[src/rtl/led_trail_pwm.sv]
// led_trail_pwm: drives the board LEDs from the chaser pattern, adding a PWM fade-out trail.
// Latency: pattern_n sampled at edge N reaches led_n at edge N+1; the brightness it sets affects PWM from N+2.
// Backpressure: none; the block takes a new pattern every cycle and never stalls.
//
// Ports:
//   Clock      - system clock, everything is on its rising edge
//   Reset      - synchronous, active-low; clears every register, overrides enable
//   enable     - 1 = run; 0 = blank the LEDs, clear the trail, freeze the counters
//   pattern_n  - 8-bit active-low pattern from the chaser (0 = lit), same clock domain
//   led_n      - 8-bit active-low LED pin drive, registered
//   decay_tick - registered one-cycle pulse on every global decay step
module led_trail_pwm #(
  parameter int PWM_BITS     = 4,
  parameter int DECAY_PERIOD = 1048576
) (
  input  logic       Clock,
  input  logic       Reset,
  input  logic       enable,
  input  logic [7:0] pattern_n,
  output logic [7:0] led_n,
  output logic       decay_tick
);

  localparam int                  DEC_W    = $clog2(DECAY_PERIOD);
  localparam logic [PWM_BITS-1:0] MAX      = {PWM_BITS{1'b1}};
  localparam logic [PWM_BITS-1:0] PWM_ONE  = PWM_BITS'(1);
  localparam logic [DEC_W-1:0]    DEC_ONE  = DEC_W'(1);
  localparam logic [DEC_W-1:0]    DEC_LAST = DEC_W'(DECAY_PERIOD - 1);

  logic [7:0]          r_pat;         // active-high copy of the pattern
  logic [PWM_BITS-1:0] r_pwm_cnt;
  logic [DEC_W-1:0]    r_dec_cnt;
  logic                r_decay_tick;
  logic [PWM_BITS-1:0] r_b [8];       // per-LED brightness
  logic [7:0]          r_led_n;

  logic                w_dec_wrap;
  logic [PWM_BITS-1:0] w_b_next [8];
  logic [7:0]          w_led_n_next;

  always_comb begin
    w_dec_wrap   = (r_dec_cnt == DEC_LAST);
    w_led_n_next = 8'hFF;
    for (int i = 0; i < 8; i++) begin
      w_b_next[i] = r_b[i];
      // A lit LED reloads to full brightness even on a decay cycle, so a
      // re-lit LED never gets knocked down by a coincident tick.
      if (!enable) begin
        w_b_next[i] = '0;
      end else if (r_pat[i]) begin
        w_b_next[i] = MAX;
      end else if (r_decay_tick && (r_b[i] != '0)) begin
        w_b_next[i] = r_b[i] - PWM_ONE;
      end
      // Lit LEDs bypass the PWM compare so they stay at 100% duty.
      w_led_n_next[i] = ~(enable & (r_pat[i] | (r_b[i] > r_pwm_cnt)));
    end
  end

  always_ff @(posedge Clock) begin
    if (!Reset) begin
      r_pat        <= '0;
      r_pwm_cnt    <= '0;
      r_dec_cnt    <= '0;
      r_decay_tick <= 1'b0;
      r_led_n      <= 8'hFF;
      for (int i = 0; i < 8; i++) begin
        r_b[i] <= '0;
      end
    end else begin
      r_pat <= ~pattern_n;
      // Counters freeze while disabled and resume from where they stopped.
      if (enable) begin
        r_pwm_cnt <= r_pwm_cnt + PWM_ONE;
        r_dec_cnt <= w_dec_wrap ? '0 : (r_dec_cnt + DEC_ONE);
      end
      r_decay_tick <= w_dec_wrap & enable;
      r_led_n      <= w_led_n_next;
      for (int i = 0; i < 8; i++) begin
        r_b[i] <= w_b_next[i];
      end
    end
  end

  assign led_n      = r_led_n;
  assign decay_tick = r_decay_tick;

endmodule

[config.mk]
export PLATFORM = asap7
export DESIGN_NAME = led_trail_pwm
export DESIGN_NICKNAME = d
export VERILOG_FILES = /design/src/rtl/led_trail_pwm.sv
export SDC_FILE = /design/constraint.sdc
export NUM_CORES = 1
export LEC_CHECK = 0
export BUFFER_PORTS_ARGS = -buffer_cell BUFx2_ASAP7_75t_R
export CORE_ASPECT_RATIO = 1.25
export CORE_MARGIN = 2.5
export CORE_UTILIZATION = 55
export CORNER = BC
export DETAILED_ROUTE_END_ITERATION = 6
export GPL_TIMING_DRIVEN = 0
export PLACE_DENSITY_LB_ADDON = 0.05
export SYNTH_ARGS = -nofsm -noshare
export SYNTH_HDL_FRONTEND = slang
export SYNTH_SLANG_ARGS = --single-unit
[constraint.sdc]
# times in ps, capacitances in fF
create_clock -name Clock -period 200 [get_ports Clock]
set_input_delay 60 -clock Clock [delete_from_list [all_inputs] [get_ports Clock]]
set_output_delay 60 -clock Clock [all_outputs]
set_load 2 [all_outputs]
[asap7_excerpts/config.mk]
# Some lines of asap7/config.mk
# A value set with ?= is a default, which the design's own settings replace.
export DONT_USE_CELLS          = *x1p*_ASAP7* *xp*_ASAP7*
export DONT_USE_CELLS          += SDF* ICG*
export IO_PLACER_H             ?= M4
export IO_PLACER_V             ?= M5
export PLACE_DENSITY ?= 0.60
export MIN_ROUTING_LAYER       ?= M2
export MIN_CLK_ROUTING_LAYER   ?= M4
export MAX_ROUTING_LAYER       ?= M7
[asap7_excerpts/tech.lef]
# Some lines of asap7/lef/asap7_tech_1x_201209.lef
LAYER M1
  TYPE ROUTING ;
  DIRECTION VERTICAL ;
  PITCH 0.036 ;
  WIDTH 0.018 ;
END M1
LAYER M2
  TYPE ROUTING ;
  DIRECTION HORIZONTAL ;
  WIDTH 0.018 ;
  PITCH 0.045 0.036 ;
END M2
LAYER M3
  TYPE ROUTING ;
  DIRECTION VERTICAL ;
  PITCH 0.036 ;
  WIDTH 0.018 ;
END M3
LAYER M4
  TYPE ROUTING ;
  DIRECTION HORIZONTAL ;
  PITCH 0.048 ;
  WIDTH 0.024 ;
END M4
LAYER M5
  TYPE ROUTING ;
  DIRECTION VERTICAL ;
  PITCH 0.048 ;
  WIDTH 0.024 ;
END M5
LAYER M6
  TYPE ROUTING ;
  DIRECTION HORIZONTAL ;
  PITCH 0.064 ;
  WIDTH 0.032 ;
END M6
LAYER M7
  TYPE ROUTING ;
  DIRECTION VERTICAL ;
  PITCH 0.064 ;
  WIDTH 0.032 ;
  TYPE ROUTING ;
  DIRECTION VERTICAL ;
END M7
# Some lines of asap7/lef/asap7sc7p5t_28_R_1x_220121a.lef
SITE asap7sc7p5t
  CLASS CORE ;
  SIZE 0.054 BY 0.270 ;
END asap7sc7p5t
[asap7_excerpts/setRC.tcl]
# Some lines of asap7/setRC.tcl
# kohm/um and fF/um, for estimates until the routed wires are extracted.
set_layer_rc -layer M2 -resistance 4.62311E-02 -capacitance 1.84542E-01
set_layer_rc -layer M3 -resistance 3.63251E-02 -capacitance 1.53955E-01
set_layer_rc -layer M4 -resistance 2.03083E-02 -capacitance 1.89434E-01
set_layer_rc -layer M5 -resistance 1.93005E-02 -capacitance 1.71593E-01
set_layer_rc -layer M6 -resistance 1.18619E-02 -capacitance 1.76146E-01
set_layer_rc -layer M7 -resistance 1.25311E-02 -capacitance 1.47030E-01
set_wire_rc -signal -resistance 3.23151E-02 -capacitance 1.73323E-01
set_wire_rc -clock -resistance 5.13971E-02 -capacitance 1.44549E-01
[asap7_excerpts/cells.lib]
/* Parts of the Liberty data used for synthesis and timing (excerpt, values as in the source).
   Cells: for some kinds of gate, the type with the most total area after synthesis. Some cells of
   the worst setup path after layout are included. Some of that path's arcs have their delay table,
   with only the index points near the path's slews and loads. The other tables are samples, cut to
   their first index points. All files have the units and conditions of the first. Other cells,
   attributes and tables are omitted. */
/* asap7/lib/NLDM/asap7sc7p5t_AO_RVT_FF_nldm_211120.lib.gz */
library (asap7sc7p5t_AO_RVT_FF_nldm_211120) {
  delay_model : table_lookup;
  capacitive_load_unit (1,ff);
  leakage_power_unit : "1pW";
  time_unit : "1ps";
  voltage_unit : "1V";
  nom_temperature : 0;
  nom_voltage : 0.77;
  operating_conditions (PVT_0P77V_0C) {
    process : 1;
    temperature : 0;
    voltage : 0.77;
  }
  lu_table_template (delay_template_7x7_x1) {
    variable_1 : input_net_transition;
    variable_2 : total_output_net_capacitance;
  }
  cell (AOI21x1_ASAP7_75t_R) {
    area : 0.11664;
    pin (Y) {
      direction : output;
      function : "(!A1 * !B) + (!A2 * !B)";
      timing () {
        related_pin : "A2";
        timing_sense : negative_unate;
        timing_type : combinational;
        cell_rise (delay_template_7x7_x1) {
          index_1 ("10, 20, 40");
          index_2 ("0.72, 1.44, 2.88");
          values ( \
            "8.77546, 10.6628, 14.3608", \
            "10.5845, 12.7651, 16.7629", \
            "13.1869, 15.8286, 20.4805" \
          );
        }
      }
    }
    pin (A1) {
      direction : input;
      capacitance : 1.23979;
      rise_capacitance : 1.22328;
      fall_capacitance : 1.23979;
    }
    pin (A2) {
      direction : input;
      capacitance : 1.08977;
      rise_capacitance : 1.08884;
      fall_capacitance : 1.08977;
    }
    pin (B) {
      direction : input;
      capacitance : 1.24162;
      rise_capacitance : 1.24162;
      fall_capacitance : 1.23913;
    }
  }
}
/* asap7/lib/NLDM/asap7sc7p5t_INVBUF_RVT_FF_nldm_220122.lib.gz */
library (asap7sc7p5t_INVBUF_RVT_FF_nldm_211120) {
  lu_table_template (delay_template_7x7_x1) {
    variable_1 : input_net_transition;
    variable_2 : total_output_net_capacitance;
  }
  cell (BUFx3_ASAP7_75t_R) {
    area : 0.08748;
    pin (Y) {
      direction : output;
      function : "A";
      timing () {
        related_pin : "A";
        timing_sense : positive_unate;
        timing_type : combinational;
        cell_fall (delay_template_7x7_x1) {
          index_1 ("10, 20");
          index_2 ("2.88, 5.76, 11.52");
          values ( \
            "15.4008, 18.1104, 22.91", \
            "18.4813, 21.196, 26.0084" \
          );
        }
      }
    }
    pin (A) {
      direction : input;
      capacitance : 0.693513;
      rise_capacitance : 0.693366;
      fall_capacitance : 0.693513;
    }
  }
}
/* asap7/lib/NLDM/asap7sc7p5t_SIMPLE_RVT_FF_nldm_211120.lib.gz */
library (asap7sc7p5t_SIMPLE_RVT_FF_nldm_250407) {
  lu_table_template (delay_template_7x7) {
    variable_1 : input_net_transition;
    variable_2 : total_output_net_capacitance;
  }
  power_lut_template (power_template_7x7) {
    variable_1 : input_transition_time;
    variable_2 : total_output_net_capacitance;
  }
  cell (AND3x1_ASAP7_75t_R) {
    area : 0.08748;
    cell_leakage_power : 64.4823;
    leakage_power () {
      value : 64.4823;
    }
    pin (Y) {
      direction : output;
      function : "(A * B * C)";
    }
    pin (A) {
      direction : input;
      capacitance : 0.653322;
      rise_capacitance : 0.652422;
      fall_capacitance : 0.653322;
    }
    pin (B) {
      direction : input;
      capacitance : 0.612447;
      rise_capacitance : 0.612447;
      fall_capacitance : 0.601276;
    }
    pin (C) {
      direction : input;
      capacitance : 0.645417;
      rise_capacitance : 0.645417;
      fall_capacitance : 0.633478;
    }
  }
  cell (NAND2x1_ASAP7_75t_R) {
    area : 0.08748;
    cell_leakage_power : 73.0228;
    leakage_power () {
      value : 73.0228;
    }
    pin (Y) {
      direction : output;
      function : "(!A) + (!B)";
      internal_power () {
        related_pin : "B";
        rise_power (power_template_7x7) {
          index_1 ("5, 10, 20");
          index_2 ("0.72, 1.44");
          values ( \
            "0.258992, 0.283162", \
            "0.236216, 0.257186", \
            "0.228164, 0.240709" \
          );
        }
      }
    }
    pin (A) {
      direction : input;
      capacitance : 1.07898;
      rise_capacitance : 1.07898;
      fall_capacitance : 1.04531;
    }
    pin (B) {
      direction : input;
      capacitance : 1.08055;
      rise_capacitance : 1.07894;
      fall_capacitance : 1.08055;
    }
  }
  cell (OR3x1_ASAP7_75t_R) {
    area : 0.08748;
    pin (Y) {
      direction : output;
      function : "(A) + (B) + (C)";
      timing () {
        related_pin : "C";
        timing_sense : positive_unate;
        timing_type : combinational;
        cell_fall (delay_template_7x7) {
          index_1 ("10, 20, 40, 80");
          index_2 ("0.72, 1.44, 2.88");
          values ( \
            "20.6325, 23.1986, 27.4568", \
            "22.3352, 24.8895, 29.1497", \
            "24.8863, 27.5249, 31.9081", \
            "28.8688, 31.6153, 36.1276" \
          );
        }
      }
    }
    pin (A) {
      direction : input;
      capacitance : 0.653695;
      rise_capacitance : 0.653695;
      fall_capacitance : 0.652467;
    }
    pin (B) {
      direction : input;
      capacitance : 0.613187;
      rise_capacitance : 0.60146;
      fall_capacitance : 0.613187;
    }
    pin (C) {
      direction : input;
      capacitance : 0.646268;
      rise_capacitance : 0.633163;
      fall_capacitance : 0.646268;
    }
  }
  cell (OR5x1_ASAP7_75t_R) {
    area : 0.11664;
    pin (Y) {
      direction : output;
      function : "(A) + (B) + (C) + (D) + (E)";
      timing () {
        related_pin : "A";
        timing_sense : positive_unate;
        timing_type : combinational;
        cell_fall (delay_template_7x7) {
          index_1 ("20, 40, 80");
          index_2 ("0.72, 1.44");
          values ( \
            "28.3299, 31.511", \
            "33.325, 36.5633", \
            "40.8286, 43.9722" \
          );
        }
      }
      timing () {
        related_pin : "E";
        timing_sense : positive_unate;
        timing_type : combinational;
        cell_fall (delay_template_7x7) {
          index_1 ("5, 10, 20");
          index_2 ("2.88, 5.76, 11.52");
          values ( \
            "39.835, 48.3359, 63.0679", \
            "40.6736, 49.1681, 63.9006", \
            "42.1233, 50.6051, 65.3382" \
          );
        }
      }
    }
    pin (A) {
      direction : input;
      capacitance : 0.56734;
      rise_capacitance : 0.56734;
      fall_capacitance : 0.565436;
    }
    pin (B) {
      direction : input;
      capacitance : 0.522478;
      rise_capacitance : 0.511084;
      fall_capacitance : 0.522478;
    }
    pin (C) {
      direction : input;
      capacitance : 0.520474;
      rise_capacitance : 0.508527;
      fall_capacitance : 0.520474;
    }
    pin (D) {
      direction : input;
      capacitance : 0.52088;
      rise_capacitance : 0.508005;
      fall_capacitance : 0.52088;
    }
    pin (E) {
      direction : input;
      capacitance : 0.561649;
      rise_capacitance : 0.547954;
      fall_capacitance : 0.561649;
    }
  }
}
/* asap7/lib/NLDM/asap7sc7p5t_SEQ_RVT_FF_nldm_220123.lib */
library (asap7sc7p5t_SEQ_RVT_FF_nldm_220123) {
  lu_table_template (delay_template_7x7) {
    variable_1 : input_net_transition;
    variable_2 : total_output_net_capacitance;
  }
  power_lut_template (passive_power_template_7x1) {
    variable_1 : input_transition_time;
  }
  cell (DFFHQNx1_ASAP7_75t_R) {
    area : 0.2916;
    leakage_power () {
      value : 150.698;
    }
    pin (QN) {
      direction : output;
      function : "IQN";
      timing () {
        related_pin : "CLK";
        timing_sense : non_unate;
        timing_type : rising_edge;
        cell_fall (delay_template_7x7) {
          index_1 ("10, 20");
          index_2 ("1.44, 2.88, 5.76");
          values ( \
            "37.3171, 43.095, 51.954", \
            "40.0331, 45.8049, 54.6668" \
          );
        }
      }
    }
    pin (CLK) {
      direction : input;
      capacitance : 0.52201;
      rise_capacitance : 0.517449;
      fall_capacitance : 0.52201;
      internal_power () {
        when : "(!D * !QN)";
        fall_power (passive_power_template_7x1) {
          index_1 ("5, 10");
          values ( \
            "0.729938, 0.724046" \
          );
        }
      }
    }
    pin (D) {
      direction : input;
      capacitance : 0.62135;
      rise_capacitance : 0.62135;
      fall_capacitance : 0.619256;
    }
    ff (IQN,IQNN) {
      clocked_on : "CLK";
      next_state : "!D";
    }
  }
}
# Use of the excerpt's cells after synthesis
# cell n area_um2
set synth_cell_usage {}
lappend synth_cell_usage {DFFHQNx1 73 21.287}
lappend synth_cell_usage {NAND2x1 36 3.149}
lappend synth_cell_usage {AND3x1 35 3.062}
lappend synth_cell_usage {OR3x1 24 2.100}
lappend synth_cell_usage {AOI21x1 13 1.516}
lappend synth_cell_usage {OR5x1 10 1.166}
lappend synth_cell_usage {BUFx3 3 0.262}
lappend synth_cell_usage {{other types (23)} 218 21.608}
lappend synth_cell_usage {{all cells} 412 54.150}

# Slew, load and delay along the final worst setup path
# Loads are pin plus wire capacitance. Wire resistance can move a delay away from a plain table lookup.
dict set report layout_path_start {
  kind {reg-to-reg}
  launch_clock_arrival_ps 46.7
}
# cell pins edge_in_out input_wire_delay_ps in_slew_ps load_cap_fF arc_delay_ps out_arrival_ps
set layout_arcs {}
lappend layout_arcs {DFFHQNx1 {CLK to QN} {rise to fall} 0.0 17.3 5.25 52.0 98.7}
lappend layout_arcs {OR5x1 {A to Y} {fall to fall} 0.8 37.5 0.81 33.1 132.6}
lappend layout_arcs {BUFx3 {A to Y} {fall to fall} 0.1 11.9 7.17 19.0 151.7}
lappend layout_arcs {OR5x1 {E to Y} {fall to fall} 1.9 17.5 3.01 42.0 195.6}
lappend layout_arcs {OR3x1 {C to Y} {fall to fall} 0.2 23.9 1.20 24.5 220.3}
lappend layout_arcs {AOI21x1 {A2 to Y} {fall to rise} 0.1 11.2 0.77 9.1 229.5}
dict set report layout_path_end {
  t_arrival_ps 229.6
  required_ps 235.2
  slack_ps 5.6
}

==> metrics <==
Port Buf Inserts=18; htree depth=3; antenna viol nets, final=0; Util after Layout=62.7%; Clock transition at path regs=~18 ps; Clock Latency Late Sink=about 47 ps; 1st-iter DRT viols=93; CTS Hold Bufs=0; GRT Overall Usage=under 10%; CTS tree=built; Mapped Cells=412; worst hold slack=17.7 ps; nature of the critical path endpoint=register; CP Launch Type=register; Critical Path Most Common Cell=OR5x1; Final Setup Violations=0; yosys warns=1; Final nets=around 450; top post-synthesis cells by count=DFFHQNx1, INVx1, NAND2x1; count leader, synth=DFFHQNx1; CP max stage cell=DFFHQNx1; share of cells above drive strength 1=between 30% and 40%; Power Density=18000 nW/um2; GPL Wtd Cong=between 0.5 and 0.6; Vert. Die Dim=~16 um; reg2reg path depth=5; Synth-to-Final Area Change=9.99%; CTS buffer count=9; unrepaired setup endpoints after global routing=no; Clock Tree Buf Depth=2; Routed WL per cell=between 1.5 and 2 um; worst-margin pin slew=81.4 ps; CP max FO=8; core area=95.1 um2; overall power=roughly 0.0011 W; first-pass GRT wire length=around 1600 um; largest net degree at the start of global routing=15; CP cell instances=OR5x1, BUFx3, OR5x1, OR3x1, AOI21x1; syn_nets=approximately 420; drt drc=0; Largest stage delay, worst path=approximately 52 ps; synth top area cells=DFFHQNx1, NAND2x1, AND3x1; type of the most critical hold path=in2reg; Final Skew=slightly above 3 ps; sequential area share after synthesis=around two fifths; main flop type after synthesis=DFFHQNx1; kind of critical path=reg2reg; via count=approximately 3700; Syn Area/Cell=approximately 0.13 um2; hpwl dp=between 600 and 700 um; Worst setup startpoint=r_dec_cnt[8]$_SDFFE_PN0P_; CTS Sinks=73; Worst Hold Depth=2; Worst EP arrival=between 200 and 250 ps; fillcell total=between 500 and 600; max-slew violations=0; Peak supply drop=5450 uV; final worst-path cycle share=between 90% and 100%; root buf cell=BUFx4; synthesized area=~54 um2; Tmin final=between 150 and 200 ps; vias in the first global route=approximately 3500; Synth Register Bits=73; aggregate routed wire length=996 um; DIE AREA=223 um2; I/O pin cnt=20; Synth cell types=30; max_cap viols=0; Vias/cell=around 7.0; first drt pass iteration count=3; Synth area leader=DFFHQNx1; Rel. slew slack=~75%; hold_sp=pattern_n[2]; Worst Path Required=235 ps; status=finished clean; Reg-to-Reg Start=r_dec_cnt[8]$_SDFFE_PN0P_; row count=40; maximum clock rate=~5.1 GHz; Die X=13.9 um; post-synth top area share=between 30% and 40%; final hold vios=0; Leakage=approximately 36 nW; initial core utilization=57.0%; grt total ovfl=0; ANT cells=0; asr flop ratio synth=0%
==> flip-flops by register name, summed over array words and instances, names as in the netlist <==
| name | count |
|---|---|
| r_b | 32 |
| decay_tick | 1 |
| r_dec_cnt | 20 |
| r_pat | 8 |
| r_pwm_cnt | 4 |
| led_n | 8 |
==> metal layers <==
| layer | routed length (um) | vias to the layer above | GRT usage [%] |
|---|---|---|---|
| M1 | - | 1500 | - |
| M2 | 396 | 2020 | 12.1 |
| M3 | 502 | 141 | 11.3 |
| M4 | 61 | 21 | 1.11 |
| M5 | 35 | 0 | 2.19 |
| M6 | 0 | 0 | 0 |
| M7 | 0 | - | 0 |
==> through the flow <==
step	worst slack, ps	cells	setup TNS (ps)	cell area (um2)
global placement	-7.94	510	-31.3	57.8
CTS	1.98	526	0	59.4
global route	1.27	528	0	59.6
detailed placement	-8.10	510	-33.6	57.8
finish	5.59	528	0	59.6
floorplan	3.99	412	0	54.2
==> cells in the final DEF (no fill, tap or decap), drive strengths merged, types with 12 or more instances in the layout <==
master | synthesis | final
NAND2 | 36 | 36
NOR2 | 32 | 32
DFFHQN | 73 | 73
INV | 44 | 46
BUF | 28 | 62
AND3 | 36 | 36
OA211 | 14 | 14
XNOR2 | 12 | 12
AOI21 | 13 | 13
OR3 | 25 | 25
OAI21 | 17 | 17
==> path summary, 6_finish.rpt <==
kind / endpoint / slack [ps]
worst min register to register: r_dec_cnt[19]$_SDFFE_PN0P_ / 46
worst min-delay path: r_pat[2]$_SDFF_PN0_ / 18
worst max-delay path: r_dec_cnt[19]$_SDFFE_PN0P_ / 6
worst max register to register: r_dec_cnt[19]$_SDFFE_PN0P_ / 6
==> kinds of logic (layout without fill, tap and decap cells) <==
kind of cell | count (synthesis) | after routing | synth area share (%)
simple gates | 168 | 168 | 28.4
compound gates | 84 | 84 | 20.4
flops | 73 | 73 | 39.3
buf+inv | 72 | 108 | 7.40
xor+xnor | 15 | 15 | 4.44
==> where the power goes <==
part	internal, W	switching, W	leakage (nW)	total, W
sequential	0.000570	0.0000164	11.7	0.000586
combinational	0.0000666	0.0000702	23.0	0.000137
clock	0.000155	0.000191	1.09	0.000346
==> worst max-delay path: cells and delay by family (launching register included) <==
family | cells | cell delay [ps]
DFF | 1 | 52
AOI/OAI and AO/OA | 1 | 9
buffers and inverters | 1 | 19
and+or+nand+nor | 3 | 100
==> timing repair <==
item                                    4_1_cts  5_1_grt
endpoints found under the setup margin        1        1
setup buffers                                 1        2
resized for setup                             3        1
==> area by class of cell <==
type / instances / area (um2) / share of cell area (%)
repair buffers: 21 / 1.57 / 2.64
plain buffers: 27 / 2.01 / 3.38
clock inverters: 2 / 0.146 / 0.245
multi-input cells: 267 / 28.9 / 48.4
clock buffers: 14 / 1.37 / 2.30
inverters: 44 / 1.97 / 3.30
flip-flops and latches: 73 / 21.3 / 35.8
well taps: 80 / 2.33 / 3.92
Note: power is estimated with default switching activity, not from simulation.
